--- src/rtl/climate_setpoint_ctrl.sv ---
`default_nettype none
// +--------------------------------------------------------------------------+
// | climate_setpoint_ctrl                                                    |
// | Setpoint holder, hysteresis heat/cool FSM with dwell, stale-data flag,  |
// | display page select. Optional cooling path: define CLIMATE_COOL_EN.      |
// | Rev 1.0                                                                  |
// +--------------------------------------------------------------------------+
module climate_setpoint_ctrl #(
   parameter int DATA_W      = 8,
   parameter int SET_MIN     = 16,
   parameter int SET_MAX     = 30,
   parameter int SET_DEFAULT = 24,
   parameter int HYST        = 1,
   parameter int MIN_DWELL   = 100_000_000,
   parameter int ROT_TICKS   = 50_000_000,
   parameter int STALE_TICKS = 200_000_000
) (
   input  logic              clk_i,
   input  logic              rst_ni,
   input  logic [DATA_W-1:0] temp_i,
   input  logic [DATA_W-1:0] hum_i,
   input  logic              sample_valid_i,
   input  logic              mode_i,
   input  logic              set_up_i,
   input  logic              set_dn_i,
   output logic [DATA_W-1:0] setpoint_o,
   output logic [1:0]        disp_sel_o,
   output logic [DATA_W-1:0] disp_val_o,
   output logic              heat_o,
   output logic              cool_o,
   output logic              match_o,
   output logic              stale_o
);

   localparam int c_dwell_w = (MIN_DWELL > 1) ? $clog2(MIN_DWELL) : 1;
   localparam int c_rot_w   = (ROT_TICKS > 1) ? $clog2(ROT_TICKS) : 1;
   localparam int c_stale_w = (STALE_TICKS > 1) ? $clog2(STALE_TICKS) : 1;

   localparam logic [c_dwell_w-1:0] c_dwell_last = c_dwell_w'(MIN_DWELL - 1);
   localparam logic [c_rot_w-1:0]   c_rot_last   = c_rot_w'(ROT_TICKS - 1);
   localparam logic [c_stale_w-1:0] c_stale_last = c_stale_w'(STALE_TICKS - 1);
   localparam logic [DATA_W-1:0]    c_set_min    = DATA_W'(SET_MIN);
   localparam logic [DATA_W-1:0]    c_set_max    = DATA_W'(SET_MAX);
   localparam logic [DATA_W-1:0]    c_set_dflt   = DATA_W'(SET_DEFAULT);
   localparam logic [DATA_W:0]      c_hyst       = (DATA_W + 1)'(HYST);

   typedef enum logic [1:0] {
      ST_IDLE = 2'd0,
      ST_HOLD = 2'd1,
      ST_HEAT = 2'd2,
      ST_COOL = 2'd3
   } state_t;

   state_t                r_state;
   state_t                w_state_nxt;
   logic [DATA_W-1:0]     r_temp_q;
   logic [DATA_W-1:0]     r_hum_q;
   logic                  r_have_sample;
   logic [c_stale_w-1:0]  r_stale_cnt;
   logic                  r_stale;
   logic [DATA_W-1:0]     r_setpoint;
   logic [c_dwell_w-1:0]  r_dwell_cnt;
   logic                  r_heat;
   logic                  r_match;
   logic [c_rot_w-1:0]    r_rot_cnt;
   logic                  r_page;
   logic [1:0]            r_disp_sel;
   logic [DATA_W-1:0]     r_disp_val;

   logic [DATA_W:0]       w_temp_ext;
   logic [DATA_W:0]       w_set_ext;
   logic [DATA_W:0]       w_set_lo;
   logic                  w_dwell_ok;

   // Sample capture and staleness; the counter parks at its last value so
   // stale stays asserted until the next strobe.
   always_ff @(posedge clk_i or negedge rst_ni) begin
      if (!rst_ni) begin
         r_temp_q      <= '0;
         r_hum_q       <= '0;
         r_have_sample <= 1'b0;
         r_stale_cnt   <= '0;
         r_stale       <= 1'b1;
      end else if (sample_valid_i) begin
         r_temp_q      <= temp_i;
         r_hum_q       <= hum_i;
         r_have_sample <= 1'b1;
         r_stale_cnt   <= '0;
         r_stale       <= 1'b0;
      end else if (r_stale_cnt == c_stale_last) begin
         r_stale       <= 1'b1;
         r_have_sample <= 1'b0;
      end else begin
         r_stale_cnt   <= r_stale_cnt + 1'b1;
      end
   end

   always_ff @(posedge clk_i or negedge rst_ni) begin
      if (!rst_ni) begin
         r_setpoint <= c_set_dflt;
      end else if (mode_i && set_up_i && !set_dn_i && (r_setpoint < c_set_max)) begin
         r_setpoint <= r_setpoint + 1'b1;
      end else if (mode_i && set_dn_i && !set_up_i && (r_setpoint > c_set_min)) begin
         r_setpoint <= r_setpoint - 1'b1;
      end
   end

   // One extra bit so setpoint+HYST cannot wrap and setpoint-HYST clamps at 0.
   assign w_temp_ext = {1'b0, r_temp_q};
   assign w_set_ext  = {1'b0, r_setpoint};
   assign w_set_lo   = (w_set_ext >= c_hyst) ? (w_set_ext - c_hyst) : '0;
   assign w_dwell_ok = (r_dwell_cnt >= c_dwell_last);

`ifdef CLIMATE_COOL_EN
   logic [DATA_W:0] w_set_hi;
   assign w_set_hi = w_set_ext + c_hyst;
`endif

   always_comb begin
      w_state_nxt = r_state;
      if (!r_have_sample) begin
         w_state_nxt = ST_IDLE;
      end else begin
         case (r_state)
            ST_IDLE: w_state_nxt = ST_HOLD;
            ST_HOLD: begin
               if (w_dwell_ok && (w_temp_ext < w_set_lo)) begin
                  w_state_nxt = ST_HEAT;
`ifdef CLIMATE_COOL_EN
               end else if (w_dwell_ok && (w_temp_ext > w_set_hi)) begin
                  w_state_nxt = ST_COOL;
`endif
               end
            end
            ST_HEAT: begin
               if (w_dwell_ok && (w_temp_ext >= w_set_ext)) w_state_nxt = ST_HOLD;
            end
`ifdef CLIMATE_COOL_EN
            ST_COOL: begin
               if (w_dwell_ok && (w_temp_ext <= w_set_ext)) w_state_nxt = ST_HOLD;
            end
`endif
            default: w_state_nxt = ST_IDLE;
         endcase
      end
   end

   always_ff @(posedge clk_i or negedge rst_ni) begin
      if (!rst_ni) begin
         r_state     <= ST_IDLE;
         r_dwell_cnt <= '0;
      end else begin
         r_state <= w_state_nxt;
         if (w_state_nxt != r_state) begin
            r_dwell_cnt <= '0;
         end else if (!w_dwell_ok) begin
            r_dwell_cnt <= r_dwell_cnt + 1'b1;
         end
      end
   end

   always_ff @(posedge clk_i or negedge rst_ni) begin
      if (!rst_ni) begin
         r_heat  <= 1'b0;
         r_match <= 1'b0;
      end else begin
         r_heat  <= (r_state == ST_HEAT);
         r_match <= r_have_sample && (r_temp_q == r_setpoint);
      end
   end

`ifdef CLIMATE_COOL_EN
   logic r_cool;
   always_ff @(posedge clk_i or negedge rst_ni) begin
      if (!rst_ni) r_cool <= 1'b0;
      else         r_cool <= (r_state == ST_COOL);
   end
   assign cool_o = r_cool;
`else
   assign cool_o = 1'b0;
`endif

   // Rotation is held at page 0 while editing so read mode always resumes on TEMP.
   always_ff @(posedge clk_i or negedge rst_ni) begin
      if (!rst_ni) begin
         r_rot_cnt <= '0;
         r_page    <= 1'b0;
      end else if (mode_i) begin
         r_rot_cnt <= '0;
         r_page    <= 1'b0;
      end else if (r_rot_cnt == c_rot_last) begin
         r_rot_cnt <= '0;
         r_page    <= ~r_page;
      end else begin
         r_rot_cnt <= r_rot_cnt + 1'b1;
      end
   end

   always_ff @(posedge clk_i or negedge rst_ni) begin
      if (!rst_ni) begin
         r_disp_sel <= 2'd3;
         r_disp_val <= '0;
      end else if (r_stale) begin
         r_disp_sel <= 2'd3;
         r_disp_val <= '0;
      end else if (mode_i) begin
         r_disp_sel <= 2'd2;
         r_disp_val <= r_setpoint;
      end else if (r_page) begin
         r_disp_sel <= 2'd1;
         r_disp_val <= r_hum_q;
      end else begin
         r_disp_sel <= 2'd0;
         r_disp_val <= r_temp_q;
      end
   end

   assign setpoint_o = r_setpoint;
   assign disp_sel_o = r_disp_sel;
   assign disp_val_o = r_disp_val;
   assign heat_o     = r_heat;
   assign match_o    = r_match;
   assign stale_o    = r_stale;

endmodule
`default_nettype wire
--- config.mk ---
export PLATFORM = ihp-sg13g2
export DESIGN_NAME = climate_setpoint_ctrl
export DESIGN_NICKNAME = d
export VERILOG_FILES = /design/src/rtl/climate_setpoint_ctrl.sv
export SDC_FILE = /design/constraint.sdc
export NUM_CORES = 1
export LEC_CHECK = 0
export BUFFER_PORTS_ARGS = -buffer_cell sg13g2_buf_2
export CAP_MARGIN = 15
export CORE_MARGIN = 24
export CORE_UTILIZATION = 48
export DETAILED_ROUTE_END_ITERATION = 12
export PLACE_DENSITY_LB_ADDON = 0.08
export SLEW_MARGIN = 40
export SYNTH_ARGS = -nofsm -noshare
export SYNTH_HDL_FRONTEND = slang
export SYNTH_SLANG_ARGS = --single-unit
--- constraint.sdc ---
create_clock -name clk_i -period 4.74 [get_ports clk_i]
set_input_delay 0.237 -clock clk_i [delete_from_list [all_inputs] [get_ports clk_i]]
set_output_delay 0.237 -clock clk_i [all_outputs]
set_load 0.03 [all_outputs]
==> run_results.csv, run 1 <==
group,metric,value,unit
critical_path,crit_fanout,8,
floorplanning,pin_count,44,
cells_and_area,layout.nets,799,
detailed_routing,antenna_left,0,
grt,grtUsageTotal,6.42,%
floorplanning,die_area,0.0414,sq mm
critical_path,crit_path_end_kind,"flop",
hold_path,hold_path_class,"in -> reg",
clocking,cts_made_buffers,49,
sta,fin_setup_tns,0,ns
sta,final-max-slew-violation-count,0,
critical_path,crit_path_start_kind,"flop",
floorplanning,die-width,203,microns
grt,grt_pass1_wl,31300,microns
critical_path,rrSetupSlack,2.53,ns
grt,antenna_found_initial,0,
cells_and_area,drive_gt1_share,12.4,%
clocking,cts_sinks,122,
clocking,cts_setup_buffers,0,
sta,slew_headroom,85.3,%
synth,ys_ff_latch,122,
synth,synth_top_cell_by_area,"dfrbpq_1",
floorplanning,initial_core_util,49.4,%
cells_and_area,nFillCells,1263,
synth,synthTopCellsByArea,"dfrbpq_1, xor2_1, xnor2_1, nor2_1, a21oi_1",
detailed_routing,viasPerCell,6.24,
sta,tightest_slew,0.368,ns
status,violations,"fanout limit",
critical_path,worst-path-buf-inv,3,
placed_design,numPortBuffers,42,
placed_design,globalplace.congestion,0.506,
clocking,cts_tree,"built",
sta,fin_crit_sh,46.7,%
status,status,"finished with violations",
cells_and_area,final_cell_mix,"dfrbpq_1, nor2_1, nand2_1",
detailed_routing,vias,4871,
sta,setup_violations,0,
critical_path,cp_top_family,"simple AND/OR/NAND/NOR gates",
critical_path,slowest_delay,0.30,ns
clocking,postCtsResizedCells,0,
critical_path,ff2ff_path_depth,11,
floorplanning,fp.dieH,203,microns
run,drv_cap,0,
critical_path,reg2reg_to,"r_dwell_cnt[3]",
critical_path,cpMaxStageDelayCell,"nand4_1",
clocking,cts-root-buf,"buf_8",
synth,netlist_area,0.0116,sq mm
synth,yosysUniqueCellTypes,35,
sta,fin_worst_skew,0.0110,ns
grt,grt_pass1_vias,5096,
critical_path,critPathRequiredTime,4.97,ns
cells_and_area,layout_commonest_cell,"dfrbpq_1",
cells_and_area,fin_util,57.5,%
critical_path,path_common_cell,"buf_1",
cells_and_area,area_growth,16.3,%
grt,grt_max_degree,17,
power_and_ir_drop,power.density,250,mW/mm^2
detailed_routing,drt-initial-drc-count,223,
clocking,h-tree-depth,5,
synth,syn-instance-count,679,
power_and_ir_drop,leakagePower,706,nW
synth,seq_area_frac_synth,51.6,%
placed_design,dp_hpwl,14500,microns
synth,synth.avg_cell_area,17.1,sq um
critical_path,worstSetupPathType,"reg -> reg",
cells_and_area,antenna_cells,0,
synth,ys.flop_type,"dfrbpq_1",
sta,fanout_violations,1,
synth,yosysTopAreaCellShare,51.6,%
cells_and_area,fin_cells,781,
grt,grt_remaining_overflow,0,
floorplanning,taps,0,
synth,syn-num-nets,701,
power_and_ir_drop,ir_drop,1710,uV
clocking,cts_hold_buf,0,
sta,hold_violations,0,
placed_design,dpl_cell_area,0.0119,sq mm
hold_path,whs_path_depth,3,
hold_path,holdPathEnd,"r_temp_q[4]",
critical_path,worstPathCellList,"buf_1 > or3_1 > or2_1 > a221oi_1 > o21ai_1 > nor2b_1 > a22oi_1 > nand4_1 > buf_1 > buf_1 > a21oi_1",
hold_path,hold_path_startpoint,"temp_i[4]",
detailed_routing,drc_errors,0,
critical_path,rr_startpoint,"setpoint_o[7]",
clocking,clk_latency,0.37,ns
floorplanning,num_rows,40,
sta,fmax,0.452,GHz
cells_and_area,final_area,0.0135,sq mm
critical_path,worstPathArrival,2.45,ns
sta,rsz0062_at_grt,"false",
placed_design,dp.cells,726,
detailed_routing,first_pass_iters,4,
detailed_routing,wire_per_inst,24.9,microns
clocking,clk_pin_slew_worst_paths,0.02,ns
sta,min_period,2.21,ns
clocking,clockBufferDepth,3,
floorplanning,core,0.0234,sq mm
detailed_routing,wl,19400,microns
synth,yosysWarnings,1,
power_and_ir_drop,total_power,3.37,mW
[layer usage]
metal	vias to the layer above	routed length, microns	part of all wire [%]	global-route usage, %
Metal3	73	8850	46	10.6
Metal4	4	330	1.7	0.116
Metal1	2597	-	-	-
Metal5	-	22	0.11	0
Metal2	2197	10200	53	15.4
[metrics by stage]
stage | setup slack (ns) | hold WS (ns)
3_3_place_gp | 2.65 | 0.276
3_5_place_dp | 2.58 | 0.294
2_1_floorplan | 3.04 | 0.262
5_1_grt | 2.33 | 0.0328
6_report | 2.53 | 0.0586
4_1_cts | 2.53 | 0.0395
[worst max path at each step]
| stage | from | end | slack, ns | cells after the start |
|---|---|---|---|---|
| final | setpoint_o[7] | r_dwell_cnt[3] | 2.53 | 11 |
| after global routing | setpoint_o[0] | r_dwell_cnt[3] | 2.33 | 11 |
| after CTS | setpoint_o[7] | r_dwell_cnt[3] | 2.53 | 11 |
| after detailed placement | setpoint_o[7] | r_dwell_cnt[3] | 2.58 | 11 |
| after global placement | setpoint_o[7] | r_dwell_cnt[1] | 2.65 | 11 |
| after floorplan | r_rot_cnt[0] | r_rot_cnt[23] | 3.04 | 11 |
[state kept, by name, indices dropped and copies added (netlist names)]
name	count
r_stale_cnt	28
r_dwell_cnt	27
r_rot_cnt	26
disp_val_o	8
r_hum_q	8
r_temp_q	8
setpoint_o	8
disp_sel_o	2
r_state	2
heat_o	1
match_o	1
r_have_sample	1
r_page	1
stale_o	1
[logic make-up after synthesis]
logic type / Yosys count / synth area share [%]
muxes: 20 / 3.13
xor gates and xnor gates: 82 / 10.3
other: 1 / 0.0626
DFF: 122 / 51.6
and+or+nand+nor: 276 / 21.5
AOI/OAI and AO/OA: 103 / 8.64
buffers and inverters: 75 / 4.79
[worst reg2reg max path: stages, from the launching register on]
cell      delay (ns)
dfrbpq_1        0.17
buf_1           0.16
or3_1           0.21
or2_1           0.13
a221oi_1        0.25
o21ai_1         0.17
nor2b_1         0.11
a22oi_1         0.10
nand4_1         0.30
buf_1           0.21
buf_1           0.17
a21oi_1         0.10
[layout make-up]
class	count	area, sq um	area share (%)
Multi-Input combinational cell	481	5050	37.4
Sequential cell	122	5980	44.3
Clock inverter	6	32.7	0.242
Inverter	28	152	1.13
Timing Repair Buffer	94	758	5.63
Clock buffer	49	1500	11.2
Tie cell	1	7.26	0.0538
[synthesized netlist by cell type (all sizes together), types with 6 or more instances]
library cell / count
a21o: 6
and3: 6
nor2: 75
nand3: 23
and2: 16
and4: 11
o21ai: 31
xnor2: 38
inv: 28
a21oi: 54
nand2: 58
nor4: 7
nor3: 13
nand3b: 6
a22oi: 7
mux2: 20
xor2: 44
buf: 47
dfrbpq: 122
nand4: 26
nor2b: 12
nand2b: 10
[where the power goes]
part	switching (mW)	internal (mW)	total (mW)
combinational	0.249	0.161	0.410
sequential	0.0564	1.52	1.58
clock	0.383	1.00	1.38
(Power assumes the default switching activity.)
==> run 2: changes to the inputs <==
- clock period: 4.74 -> 2.1 ns (I/O delays scaled with it)
==> run 2 against run 1 <==
Net effect:
- the flow still finishes with violations (fanout limit)
- critical path depth shrank 1
- first-iteration DRC count grew 15%
- global-route usage grew 0.33 points
- total power grew 130%
- setup slack lost 2.3 ns
- critical path type unchanged
- largest power group unchanged
==> run_results.csv, run 2 (same netlist as run 1, synthesis figures left out) <==
group,metric,value,unit
detailed_routing,wl_metal4,207,microns
critical_path,worstSetupPathType,"reg -> reg",
critical_path,critPathRequiredTime,2.34,ns
grt,antenna_found_initial,0,
status,violations,"fanout limit",
critical_path,ff2ff_path_depth,10,
cells_and_area,top_regs,"r_stale_cnt x28, r_dwell_cnt x27, r_rot_cnt x26",
power_and_ir_drop,leakagePower,687,nW
sta,min_period,1.90,ns
detailed_routing,wire_per_inst,25.3,microns
sta,fanout_violations,1,
critical_path,crit_fanout,8,
critical_path,rr_startpoint,"setpoint_o[5]",
cells_and_area,max_flop_register,"r_stale_cnt",
hold_path,whs_path_depth,3,
grt,grtUsageTotal,6.75,%
sta,setup_violations,0,
cells_and_area,area_growth,19.8,%
cells_and_area,antenna_cells,0,
floorplanning,taps,0,
cells_and_area,layout.nets,830,
critical_path,cp_top_family,"simple AND/OR/NAND/NOR gates",
clocking,cts-root-buf,"buf_8",
floorplanning,die-width,203,microns
floorplanning,core,0.0234,sq mm
grt,grt_max_degree,17,
grt,grt_remaining_overflow,0,
sta,hold_violations,0,
placed_design,dpl_cell_area,0.0120,sq mm
hold_path,hold_path_class,"in -> reg",
placed_design,globalplace.congestion,0.500,
placed_design,post-place-ws,0.193,ns
placed_design,dp_hpwl,15000,microns
critical_path,slowest_delay,0.28,ns
critical_path,cpMaxStageDelayCell,"nor2_1",
critical_path,crit_path_end_kind,"flop",
floorplanning,fp.dieH,203,microns
cells_and_area,final_cell_mix,"dfrbpq_1, nor2_1, buf_1",
sta,whs,0.120,ns
critical_path,worst-path-buf-inv,2,
sta,rsz0062_at_grt,"false",
clocking,cts_made_buffers,49,
detailed_routing,drc_errors,0,
cells_and_area,largest_register_ffs,28,
detailed_routing,first_pass_iters,4,
sta,tightest_slew,0.322,ns
run,drv_cap,0,
detailed_routing,vias,4945,
critical_path,worstPathArrival,2.13,ns
detailed_routing,metal2_length,11000,microns
power_and_ir_drop,total_power,7.66,mW
grt,grt_pass1_vias,5264,
power_and_ir_drop,power.density,552,mW/mm^2
critical_path,worstPathCellList,"buf_1 > or2_1 > o21ai_1 > or3_1 > nand3_1 > o21ai_1 > a21oi_1 > nor2_1 > buf_1 > a21oi_1",
placed_design,numPortBuffers,42,
sta,fin_worst_skew,0.00556,ns
status,status,"finished with violations",
detailed_routing,drt-initial-drc-count,257,
floorplanning,pin_count,44,
sta,setup_ws,0.204,ns
detailed_routing,viasPerCell,6.09,
cells_and_area,final_area,0.0139,sq mm
sta,fmax,0.527,GHz
clocking,clockBufferDepth,3,
clocking,postCtsResizedCells,0,
critical_path,reg2reg_to,"r_dwell_cnt[10]",
hold_path,hold_path_startpoint,"mode_i",
critical_path,crit_path_start_kind,"flop",
grt,grt_pass1_wl,32800,microns
clocking,clk_latency,0.37,ns
floorplanning,die_area,0.0414,sq mm
floorplanning,num_rows,40,
detailed_routing,wl,20500,microns
detailed_routing,wl_metal3,9350,microns
cells_and_area,drive_gt1_share,12.4,%
sta,fin_setup_tns,0,ns
clocking,clk_pin_slew_worst_paths,0.02,ns
clocking,cts_sinks,122,
detailed_routing,antenna_left,0,
critical_path,rrSetupSlack,0.20,ns
floorplanning,initial_core_util,49.4,%
power_and_ir_drop,ir_drop,6960,uV
hold_path,holdPathEnd,"disp_sel_o[1]",
sta,slew_headroom,87.1,%
cells_and_area,nFillCells,1240,
clocking,h-tree-depth,5,
sta,final-max-slew-violation-count,0,
clocking,cts_tree,"built",
cells_and_area,layout_commonest_cell,"dfrbpq_1",
sta,fin_crit_sh,90.3,%
## run 2: through the flow
stage,util [%],instances
after floorplan,-,679
after detailed placement,51.3,736
after global routing,59.2,812
after global placement,51.3,736
final,59.2,812
after CTS,59.1,809
## run 2: layer usage
metal | up-vias | track usage (%) | part of all wire (%)
Metal1 | 2649 | - | -
Metal2 | 2255 | 16.3 | 53
Metal3 | 41 | 11.2 | 46
Metal4 | 0 | 0 | 1.0
Metal5 | - | 0 | 0
## run 2: layout make-up
| class | count | area (sq um) | area share, % |
|---|---|---|---|
| sequential | 122 | 5980 | 43.1 |
| multi-input combinational | 481 | 5050 | 36.4 |
| clock buffer | 49 | 1500 | 10.8 |
| timing repair buffer | 125 | 1160 | 8.35 |
| inverter | 28 | 152 | 1.10 |
| clock inverter | 6 | 32.7 | 0.235 |
| tie | 1 | 7.26 | 0.0523 |
## run 2: worst max-delay path by stage
stage	cells after the start	from	slack, ns	endpoint
2_1_floorplan	11	r_rot_cnt[0]	0.40	r_rot_cnt[23]
3_3_place_gp	8	r_rot_cnt[0]	0.24	r_rot_cnt[25]
3_5_place_dp	9	setpoint_o[5]	0.19	r_dwell_cnt[7]
4_1_cts	9	setpoint_o[5]	0.17	r_dwell_cnt[1]
5_1_grt	10	setpoint_o[5]	0.05	r_dwell_cnt[10]
6_report	10	setpoint_o[5]	0.20	r_dwell_cnt[10]
## run 2: where the power goes
group | internal (mW) | switching, mW
registers | 3.43 | 0.140
clock network | 2.26 | 0.880
logic | 0.384 | 0.563
total | 6.08 | 1.58
## run 2: worst register-to-register path: stages, from the launching register on
cell and delay, ns:
dfrbpq_1 0.22, buf_1 0.18, or2_1 0.16, o21ai_1 0.13, or3_1 0.11, nand3_1 0.09
o21ai_1 0.15, a21oi_1 0.12, nor2_1 0.28, buf_1 0.23, a21oi_1 0.09
## run 2: timing repair
item / in CTS / in global routing
hold endpoints to repair: 20 / 0
endpoints found under the setup margin: 0 / 9
setup buffers: 0 / 3
hold buffers: 18 / 0
